$ cat config.mk
export PLATFORM = asap7
export DESIGN_NAME = rob_multi_commit
export DESIGN_NICKNAME = d
export VERILOG_FILES = /design/src/rtl/rob_multi_commit_pkg.sv /design/src/rtl/rob_commit_select.sv /design/src/rtl/rob_multi_commit.sv
export SDC_FILE = /design/constraint.sdc
export NUM_CORES = 2
export LEC_CHECK = 0
export BUFFER_PORTS_ARGS = -buffer_cell BUFx3_ASAP7_75t_R
export CORE_ASPECT_RATIO = 0.75
export CORE_MARGIN = 0.5
export CORE_UTILIZATION = 40
export CORNER = BC
export DETAILED_ROUTE_END_ITERATION = 8
export MAX_ROUTING_LAYER = M5
export SLEW_MARGIN = 30
export SYNTH_ARGS = -nofsm -noshare
export SYNTH_HDL_FRONTEND = slang
export SYNTH_HIERARCHICAL = 1
export SYNTH_MINIMUM_KEEP_SIZE = 0
export SYNTH_SLANG_ARGS = --single-unit
$ cat constraint.sdc
# times in ps, capacitances in fF
create_clock -name clk -period 660 [get_ports clk]
set_input_delay 33 -clock clk [delete_from_list [all_inputs] [get_ports clk]]
set_output_delay 33 -clock clk [all_outputs]
set_load 2 [all_outputs]
$ cat src/rtl/rob_multi_commit_pkg.sv
// rob_multi_commit_pkg: shared defaults and entry/commit record types for the reorder buffer
package rob_multi_commit_pkg;
   localparam int ROB_ENTRIES_DEF  = 16;
   localparam int COMMIT_WIDTH_DEF = 2;
   localparam int ROB_IDX_W        = $clog2(ROB_ENTRIES_DEF);
   typedef struct packed {
      logic        valid;
      logic        done;
      logic        mispred;
      logic [4:0]  dst_areg;
      logic [5:0]  dst_preg;
      logic [5:0]  old_preg;
      logic [31:0] pc;
      logic [31:0] tgt_pc;
   } rob_entry_t;
   typedef struct packed {
      logic [4:0] dst_areg;
      logic [5:0] dst_preg;
      logic [5:0] old_preg;
   } rob_commit_t;
endpackage

$ cat src/rtl/rob_commit_select.sv
// rob_commit_select: in-order prefix scan over the retirement window starting at head
//   ent_valid/ent_done/ent_mispred : state of entries head+0 .. head+CW-1
//   commit_valid                   : thermometer mask of slots retiring this cycle
//   flush_sel                      : one-hot slot of the retiring mispredict (zero if none)
module rob_commit_select #(
   parameter int CW = 2
) (
   input  logic [CW-1:0] ent_valid,
   input  logic [CW-1:0] ent_done,
   input  logic [CW-1:0] ent_mispred,
   output logic [CW-1:0] commit_valid,
   output logic [CW-1:0] flush_sel
);
   logic ok;
   always_comb begin
      ok           = 1'b1;
      commit_valid = '0;
      flush_sel    = '0;
      for (int k = 0; k < CW; k++) begin
         commit_valid[k] = ok & ent_valid[k] & ent_done[k];
         flush_sel[k]    = commit_valid[k] & ent_mispred[k];
         // a mispredict retires but closes the window for younger slots
         ok              = commit_valid[k] & ~ent_mispred[k];
      end
   end
endmodule

$ cat src/rtl/rob_multi_commit.sv
// rob_multi_commit: reorder buffer with multi-port completion, multi-wide in-order commit and mispredict flush
//   disp_*   : dispatch handshake and entry payload; disp_rob_idx is the tail slot
//   cmpl_*   : per-FU completion strobes, flattened per port
//   commit_* : per-slot retirement, slot 0 oldest
//   flush_*  : redirect raised in the cycle a mispredicted entry retires
//   rob_count/rob_empty : occupancy
module rob_multi_commit
   import rob_multi_commit_pkg::*;
#(
   parameter int ROB_ENTRIES  = ROB_ENTRIES_DEF,
   parameter int NUM_FUS      = 4,
   parameter int COMMIT_WIDTH = COMMIT_WIDTH_DEF,
   parameter int IDX_W        = $clog2(ROB_ENTRIES)
) (
   input  logic                      clk,
   input  logic                      rst_n,
   input  logic                      disp_valid,
   output logic                      disp_ready,
   input  logic [4:0]                disp_dst_areg,
   input  logic [5:0]                disp_dst_preg,
   input  logic [5:0]                disp_old_preg,
   input  logic [31:0]               disp_pc,
   output logic [IDX_W-1:0]          disp_rob_idx,
   input  logic [NUM_FUS-1:0]        cmpl_valid,
   input  logic [NUM_FUS*IDX_W-1:0]  cmpl_rob_idx,
   input  logic [NUM_FUS-1:0]        cmpl_mispred,
   input  logic [NUM_FUS*32-1:0]     cmpl_tgt_pc,
   output logic [COMMIT_WIDTH-1:0]   commit_valid,
   output logic [COMMIT_WIDTH*5-1:0] commit_dst_areg,
   output logic [COMMIT_WIDTH*6-1:0] commit_dst_preg,
   output logic [COMMIT_WIDTH*6-1:0] commit_old_preg,
   output logic                      flush_valid,
   output logic [31:0]               flush_pc,
   output logic [IDX_W:0]            rob_count,
   output logic                      rob_empty
);
   rob_entry_t              rob [ROB_ENTRIES];
   rob_commit_t             cm [COMMIT_WIDTH];
   logic [IDX_W-1:0]        head, tail, head_nxt;
   logic [IDX_W:0]          count, pop;
   logic [IDX_W-1:0]        win_idx [COMMIT_WIDTH];
   logic [COMMIT_WIDTH-1:0] win_valid, win_done, win_mispred, flush_sel;
   logic                    fire, full, unused_pc;

   for (genvar k = 0; k < COMMIT_WIDTH; k++) begin : g_win
      assign win_idx[k]     = head + IDX_W'(k);
      assign win_valid[k]   = rob[win_idx[k]].valid;
      assign win_done[k]    = rob[win_idx[k]].done;
      assign win_mispred[k] = rob[win_idx[k]].mispred;
   end

   rob_commit_select #(.CW(COMMIT_WIDTH)) u_sel (
      .ent_valid    (win_valid),
      .ent_done     (win_done),
      .ent_mispred  (win_mispred),
      .commit_valid (commit_valid),
      .flush_sel    (flush_sel)
   );

   always_comb begin
      pop             = '0;
      flush_pc        = '0;
      commit_dst_areg = '0;
      commit_dst_preg = '0;
      commit_old_preg = '0;
      for (int k = 0; k < COMMIT_WIDTH; k++) begin
         cm[k] = '0;
         if (commit_valid[k])
            cm[k] = rob_commit_t'{dst_areg: rob[win_idx[k]].dst_areg,
                                  dst_preg: rob[win_idx[k]].dst_preg,
                                  old_preg: rob[win_idx[k]].old_preg};
         commit_dst_areg[k*5 +: 5] = cm[k].dst_areg;
         commit_dst_preg[k*6 +: 6] = cm[k].dst_preg;
         commit_old_preg[k*6 +: 6] = cm[k].old_preg;
         pop      = pop + (IDX_W+1)'(commit_valid[k]);
         flush_pc = flush_pc | (flush_sel[k] ? rob[win_idx[k]].tgt_pc : 32'h0);
      end
   end

   // pc is carried per entry for trace visibility only; nothing downstream consumes it
   always_comb begin
      unused_pc = 1'b0;
      for (int i = 0; i < ROB_ENTRIES; i++) unused_pc = unused_pc ^ (^rob[i].pc);
   end

   assign flush_valid  = |flush_sel;
   assign full         = count == (IDX_W+1)'(ROB_ENTRIES);
   assign disp_ready   = !full && !flush_valid;
   assign fire         = disp_valid && disp_ready;
   assign head_nxt     = head + pop[IDX_W-1:0];
   assign disp_rob_idx = tail;
   assign rob_count    = count;
   assign rob_empty    = count == '0;

   always_ff @(posedge clk or negedge rst_n) begin
      if (!rst_n) begin
         head  <= '0;
         tail  <= '0;
         count <= '0;
         for (int i = 0; i < ROB_ENTRIES; i++) rob[i] <= '0;
      end else begin
         head <= head_nxt;
         if (flush_valid) begin
            tail  <= head_nxt;
            count <= '0;
            for (int i = 0; i < ROB_ENTRIES; i++) rob[i].valid <= 1'b0;
         end else begin
            tail  <= tail + IDX_W'(fire);
            count <= count + (IDX_W+1)'(fire) - pop;
            for (int p = 0; p < NUM_FUS; p++)
               if (cmpl_valid[p] && rob[cmpl_rob_idx[p*IDX_W +: IDX_W]].valid) begin
                  rob[cmpl_rob_idx[p*IDX_W +: IDX_W]].done    <= 1'b1;
                  rob[cmpl_rob_idx[p*IDX_W +: IDX_W]].mispred <= cmpl_mispred[p];
                  rob[cmpl_rob_idx[p*IDX_W +: IDX_W]].tgt_pc  <= cmpl_tgt_pc[p*32 +: 32];
               end
            for (int k = 0; k < COMMIT_WIDTH; k++)
               if (commit_valid[k]) rob[win_idx[k]].valid <= 1'b0;
            // tail never aliases a retiring slot: full blocks dispatch and empty retires nothing
            if (fire)
               rob[tail] <= '{valid: 1'b1, done: 1'b0, mispred: 1'b0,
                              dst_areg: disp_dst_areg, dst_preg: disp_dst_preg,
                              old_preg: disp_old_preg, pc: disp_pc, tgt_pc: 32'h0};
         end
      end
   end

   // two ports completing the same entry in one cycle is an upstream protocol error
   always_ff @(posedge clk) begin
      for (int p = 0; p < NUM_FUS; p++)
         for (int q = p + 1; q < NUM_FUS; q++)
            assert (!rst_n || !(cmpl_valid[p] && cmpl_valid[q] &&
                    cmpl_rob_idx[p*IDX_W +: IDX_W] == cmpl_rob_idx[q*IDX_W +: IDX_W]));
   end
endmodule
After elaboration in Yosys (flattened, before gate mapping)
Index checks and enable logic that the tools add are counted.
Storage, ports and cells
  register bits after elaboration: 1357
  output and inout port bits: 80
  logic and storage cells: 282
Cells by class
  $add $sub $neg: 6
  $lt $le $gt $ge: 14
  eq/ne operators: 1
  muxes and demuxes: 98
  bitwise gates (word level): 15
  reductions and logical operators: 17
Operator list (count)
  $bwmux W1344: 15
  $mux W1344: 13
  $demux W84 S4: 15
  $bmux W84 S4: 6
  $mux W84: 15
  $mux W83: 4
  $mux W82: 4
  $mux W32: 6
  $ge A5 B5 Y1 const B: 7
  $lt A5 B1 Y1 const B: 7
  $not A4 Y5: 7
  $mux W17: 2
  $or A32 B32 Y32: 1
  $mux W1: 16
  $logic_and A1 B1 Y1: 13
  $and A1 B1 Y1: 6
  $add A5 B1 Y5: 1
  $eq A5 B5 Y1 const B: 1
  $logic_not A5 Y1: 1
  $mux W5: 1
  $sub A5 B2 Y5: 1
  $add A4 B1 Y4: 1
  $add A4 B1 Y4 const B: 1
  $add A4 B2 Y4: 1
  other kinds (5): 6

Logic depth before layout (Yosys ltp)
  depth in word-level cells: 35
  gate-level depth with buffers: 23

By module
The synthesis kept the hierarchy.
Modules (own cells, without submodules)
  rob_multi_commit: instances 1, cells an instance 9932, area an instance 1164.330 µm², sequential area each 320.323 µm²
  rob_commit_select: instances 1, cells an instance 5, area an instance 0.685 µm², sequential area each 0.000 µm²

Least setup slack after synthesis
No wires, ideal clock.
  path kind: reg-to-reg
  from: register head[0]
  to: register count[3] (netlist: rob_count[3])
  arrival time: 505.1 ps
  required time: 645.4 ps
  setup slack: 140.2 ps
  stages on the path, launching flop included: 22
  path buffers: 5
  clock period less this slack: 519.8 ps
  cell sequence: DFFASRHQNx1 > BUFx2 > BUFx2 > BUFx2 > BUFx2 > BUFx2 > AO21x1 > AO21x1 > OA211x2 > AO21x1 > AND2x4 > AND5x2 > NOR2x1 > INVx1 > AOI211x1 > XOR2x2 > OR2x2 > FAx1 > FAx1 > XNOR2x2 > XNOR2x2 > AND2x2
Between the ends
  longest elaborated chain between the ends: 16
Ends and longest elaborated chain
  start, declared: RTL line rob_multi_commit.sv:39  | logic [IDX_W-1:0] head, tail, head_nxt;
  start signal, assigned: RTL line rob_multi_commit.sv:102  | head <= head_nxt;
  $not A4 Y5 (not written as such) *: RTL line rob_multi_commit.sv:47  | assign win_valid[k] = rob[win_idx[k]].valid;
  $bmux W84 S4 *: RTL line rob_multi_commit.sv:47
  $mux W84 * (2 in series)
  via win_valid[0]: RTL line rob_multi_commit.sv:42  | logic [COMMIT_WIDTH-1:0] win_valid, win_done, win_mispred, flush_sel;
  $and A1 B1 Y1 *: RTL line rob_commit_select.sv:20  | commit_valid[k] = ok & ent_valid[k] & ent_done[k];
  via commit_valid[0]: RTL line rob_multi_commit.sv:28  | output logic [COMMIT_WIDTH-1:0] commit_valid,
  $and A1 B1 Y1 *: RTL line rob_commit_select.sv:23  | ok = commit_valid[k] & ~ent_mispred[k];
  $and A1 B1 Y1 * (2 in series): RTL line rob_commit_select.sv:20
  $and A1 B1 Y1 *: RTL line rob_commit_select.sv:21  | flush_sel[k] = commit_valid[k] & ent_mispred[k];
  via flush_sel[1]: RTL line rob_multi_commit.sv:42
  $reduce_or A2 Y1 *: RTL line rob_multi_commit.sv:86  | assign flush_valid = |flush_sel;
  $logic_not A1 Y1: RTL line rob_multi_commit.sv:88  | assign disp_ready = !full && !flush_valid;
  $logic_and A1 B1 Y1: RTL line rob_multi_commit.sv:88
  $logic_and A1 B1 Y1: RTL line rob_multi_commit.sv:89  | assign fire = disp_valid && disp_ready;
  $add A5 B1 Y5: RTL line rob_multi_commit.sv:109  | count <= count + (IDX_W+1)'(fire) - pop;
  $sub A5 B2 Y5: RTL line rob_multi_commit.sv:109
  $mux W5 *: RTL line rob_multi_commit.sv:103  | if (flush_valid) begin
  end signal, assigned: RTL line rob_multi_commit.sv:109
  end, declared: RTL line rob_multi_commit.sv:40  | logic [IDX_W:0] count, pop;
Mark *: on every way through the listed nets, which the timed path passes. The rest lies on a longest branch. The select of a mux whose other input is x is not followed.
A chain may end at the register's enable or synchronous reset.

Worst setup path after layout
  from: register head[1]
  to: register rob[348] (netlist name)
Between the ends
  longest elaborated chain between the ends: 14
Ends and longest elaborated chain
  $not A4 Y5 (not written as such) *: RTL line rob_multi_commit.sv:47
  $bmux W84 S4 *: RTL line rob_multi_commit.sv:47
  $mux W84 * (2 in series)
  via win_valid[0]: RTL line rob_multi_commit.sv:42
  $and A1 B1 Y1 *: RTL line rob_commit_select.sv:20
  $and A1 B1 Y1 *: RTL line rob_commit_select.sv:23
  $and A1 B1 Y1 * (2 in series): RTL line rob_commit_select.sv:20
  $and A1 B1 Y1 *: RTL line rob_commit_select.sv:21
  via flush_sel[1]: RTL line rob_multi_commit.sv:42
  $reduce_or A2 Y1 *: RTL line rob_multi_commit.sv:86
  $logic_not A1 Y1: RTL line rob_multi_commit.sv:88
  $logic_and A1 B1 Y1: RTL line rob_multi_commit.sv:88
  $logic_and A1 B1 Y1: RTL line rob_multi_commit.sv:89
  $mux W1344: RTL line rob_multi_commit.sv:119  | if (fire)
  end signal, assigned by index: RTL line rob_multi_commit.sv:120  | rob[tail] <= '{valid: 1'b1, done: 1'b0, mispred: 1'b0,
  end, declared: RTL line rob_multi_commit.sv:37  | rob_entry_t rob [ROB_ENTRIES];
Marks and branches as above.

==> results.py <==
metrics = {
    "status": {
        "status": "finished, final reports clean",
    },
    "global_routing": {
        "grt_pass1_vias": 96600,
        "grt_max_degree": 142,
        "grt.overflow.total": 0,
        "grt_pass1_wl_um": 73500,
        "grt_use_total": 0.273,
    },
    "logic_synthesis": {
        "yosysSeqAreaShare": 0.275,
        "post_synth.cell_area_avg_um2": 0.117,
        "async_reset_ff_frac": 1.00,
        "yosysMostFrequentCell": "AO21x1",
        "yosysTopAreaCell": "DFFASRHQNx1",
        "syn-cell-area_mm2": 0.00117,
        "ys_seq_elements": 845,
        "synth_top_area_frac": 0.275,
        "yosys_warnings": 33,
        "yosys-top-cells-count": "AO21x1 (1204), BUFx2 (1147), OA211x2 (981)",
        "ys_types": 43,
        "ys.flop_type": "DFFASRHQNx1",
        "yosys-top-cells-area": "DFFASRHQNx1 (27%), OA211x2 (9.8%), AO21x1 (9.0%)",
        "synthCells": 9937,
    },
    "routing": {
        "drc_errors": 0,
        "ant_nets": 0,
        "avgRoutedWirePerCell_um": 4.95,
        "drt_iter0_drc": 5644,
        "wl_m3_um": 23200,
        "vias": 123000,
        "viasPerCell": 10.9,
        "drt-m2-wl_um": 16100,
        "wirelength_um": 55900,
        "dr.pass1.iters": 8,
        "route.m4.wl_um": 13900,
    },
    "timing": {
        "tightest_slew_ps": 289,
        "finClkSkew_ps": 12.1,
        "hold_violations": 0,
        "fin_crit_ps": 630,
        "relSlewSlack": 0.0973,
        "rsz0062_at_grt": "no",
        "finalSetupViolCount": 0,
        "period_share": 0.955,
        "drv_slew": 0,
        "maxClockFrequency_mhz": 1590,
        "tns_ps": 0,
    },
    "floorplanning": {
        "io-pin-count": 284,
        "initial_core_util": 0.403,
        "dieArea_mm2": 0.00302,
        "core_mm2": 0.00289,
        "die_height_um": 47.7,
        "die-width_um": 63.3,
        "rows": 172,
    },
    "worst_setup_path": {
        "end_kind": "register",
        "critical_path_arrival_ps": 706,
        "crit_start": "head[1]",
        "cp-start-kind": "register",
        "reg2reg_slack_ps": 30,
        "critPathRequiredTime_ps": 736,
        "path_max_fanout": 98,
        "critPathKind": "reg -> reg",
        "timing.rr.start": "head[1]",
    },
    "finish": {
        "nNetsFinal": 10900,
        "final_cells": 11300,
        "n_fill_cell": 14700,
        "area_growth_syn_to_layout_pct": 7.65,
        "antenna-diode-count": 0,
        "drive_gt1_frac": 0.336,
    },
    "power_and_ir_drop": {
        "p_leak_nw": 770,
        "p_comb_frac": 0.691,
        "power_switching_mw": 8.04,
        "ir_worst_vdd_mv": 10.6,
        "power_mw": 18.8,
        "clkPwrFrac": 0.108,
        "p_int_mw": 10.8,
        "p_per_area_mw_per_mm2": 15000,
        "pwr-share-seq": 0.201,
        "sw_frac_of_total": 0.427,
    },
    "run": {
        "maxCapViolCount": 0,
    },
    "clock_network": {
        "clk_path_buf_depth": 3,
        "clock-sinks": 845,
        "clkTransAtPathRegs_ps": 31,
        "cts_inserted_buffers": 50,
        "root_buffer": "BUFx16f",
        "htree_levels": 2,
        "cts_tree": "done",
        "clock_latency_ps": 88,
    },
    "worst_hold_path": {
        "hold_path.class": "in -> reg",
        "min-delay-start": "cmpl_tgt_pc[60]",
    },
    "place": {
        "dp.cells": 10600,
        "dpl.hpwl_um": 30800,
        "io_buffers": 251,
        "gp_routability_congestion": 0.740,
    },
}
[layer usage]
layer / GRT usage / up-vias / part of all wire
M3: 0.379 / 18000 / 0.42
M5: 0.0497 / 0 / 0.047
M4: 0.138 / 2635 / 0.25
M6: - / 0 / 0
M1: - / 36800 / -
M2: 0.472 / 65900 / 0.29
M7: - / - / 0
[through the flow]
| step | setup slack, ps | utilization | hold slack, ps | cell area (um^2) |
|---|---|---|---|---|
| 4_1_cts | 12.4 | 0.431 | 0.000465 | 1250 |
| 5_1_grt | 22.8 | 0.434 | 8.54 | 1250 |
| 3_3_place_gp | 20.7 | 0.405 | 39.7 | 1170 |
| 3_5_place_dp | 17.3 | 0.406 | 37.7 | 1170 |
| 2_1_floorplan | 140 | - | 16.1 | 1200 |
| 6_report | 29.9 | 0.434 | 6.81 | 1250 |
[area by class of cell]
type / count / area (um^2) / share of cell area
repair buffers: 1115 / 98.7 / 0.0787
flip-flops and latches: 845 / 320 / 0.255
well taps: 518 / 15.1 / 0.0120
tie cells: 845 / 37.0 / 0.0295
clock buffers: 73 / 25.8 / 0.0206
multi-input cells: 7037 / 718 / 0.573
inverters: 835 / 36.7 / 0.0293
clock inverters: 20 / 2.23 / 0.00178
[path summary, 6_finish.rpt]
check,cells past startpoint,end
worst min-delay path,5,rob[1288]
min in group asynchronous,5,rob[690]
worst max-delay path,16,rob[348]
max in group asynchronous,7,rob[352]
worst max register to register,16,rob[348]
worst min register to register,1,rob[1006]
[worst max-delay path, cell delays in order, from the launching register on]
cell and delay [ps]:
DFFASRHQNx1 58, BUFx6f 36, OA211x2 52, OR3x1 20, OA211x2 25, AO21x1 22
AND2x4 31, AND5x2 37, NOR2x2 11, INVx3 25, AO21x2 32, INVx1 27
AND2x2 52, NAND2x2 55, OA211x2 63, AO21x1 17, OA21x2 14
[power groups by stage]
stage / logic [mW] / clock network [mW] / registers (mW)
2_1_floorplan: 10.4 / 0 / 3.70
3_3_place_gp: 12.0 / 0 / 3.80
3_5_place_dp: 12.1 / 0 / 3.81
4_1_cts: 12.4 / 2.00 / 3.77
5_1_grt: 13.1 / 2.06 / 3.82
6_report: 13.0 / 2.03 / 3.78
[logic make-up (layout without fill, tap and decap cells)]
group / after synthesis / after routing / share of synthesized area
fa+ha+maj: 3 / 3 / 0.000526
simple gates: 2962 / 2962 / 0.228
flops: 845 / 845 / 0.275
compound gates: 4058 / 4058 / 0.385
other cells: 1 / 845 / 0.0000375
xor+xnor: 14 / 14 / 0.00193
buf+inv: 2054 / 2043 / 0.109
[cells in the final DEF, fill, tap and decap left out, types with 5 or more instances in the layout]
cell type and instances:
NOR2x2 7, BUFx24 48, TIEHIx1 845, AND5x1 19, INVx4 8, OAI22x1 6
AND4x1 242, AO32x1 325, OAI21x1 116, BUFx2 611, BUFx6f 60, OR4x1 42
AND2x2 427, AO22x1 206, NAND2x2 7, INVx1 825, OA211x2 981, AOI21x1 43
INVx2 6, BUFx12 7, AO221x1 417, OR5x1 19, BUFx8 8, OA22x2 122
NOR2x1 294, BUFx3 419, AND3x1 267, AO21x1 1204, BUFx16f 27, INVx3 10
XNOR2x2 13, NAND2x1 950, OA21x2 629, OR2x2 195, AND5x2 7, DFFASRHQNx1 845
OR3x1 476, AOI211x1 5
[timing repair]
| item | 4_1_cts | 5_1_grt |
|---|---|---|
| setup endpoints to repair | 0 | 32 |
| gates resized for setup | 0 | 1 |
| hold buffers | 605 | 0 |
| endpoints found under the hold margin | 1001 | 0 |
| setup buffers | 0 | 4 |
[flip-flops by register name, indices dropped and copies added (netlist names)]
register,cells
rob,832
rob_count,5
disp_rob_idx,4
head,4
Note: power is estimated with default switching activity, not from simulation.
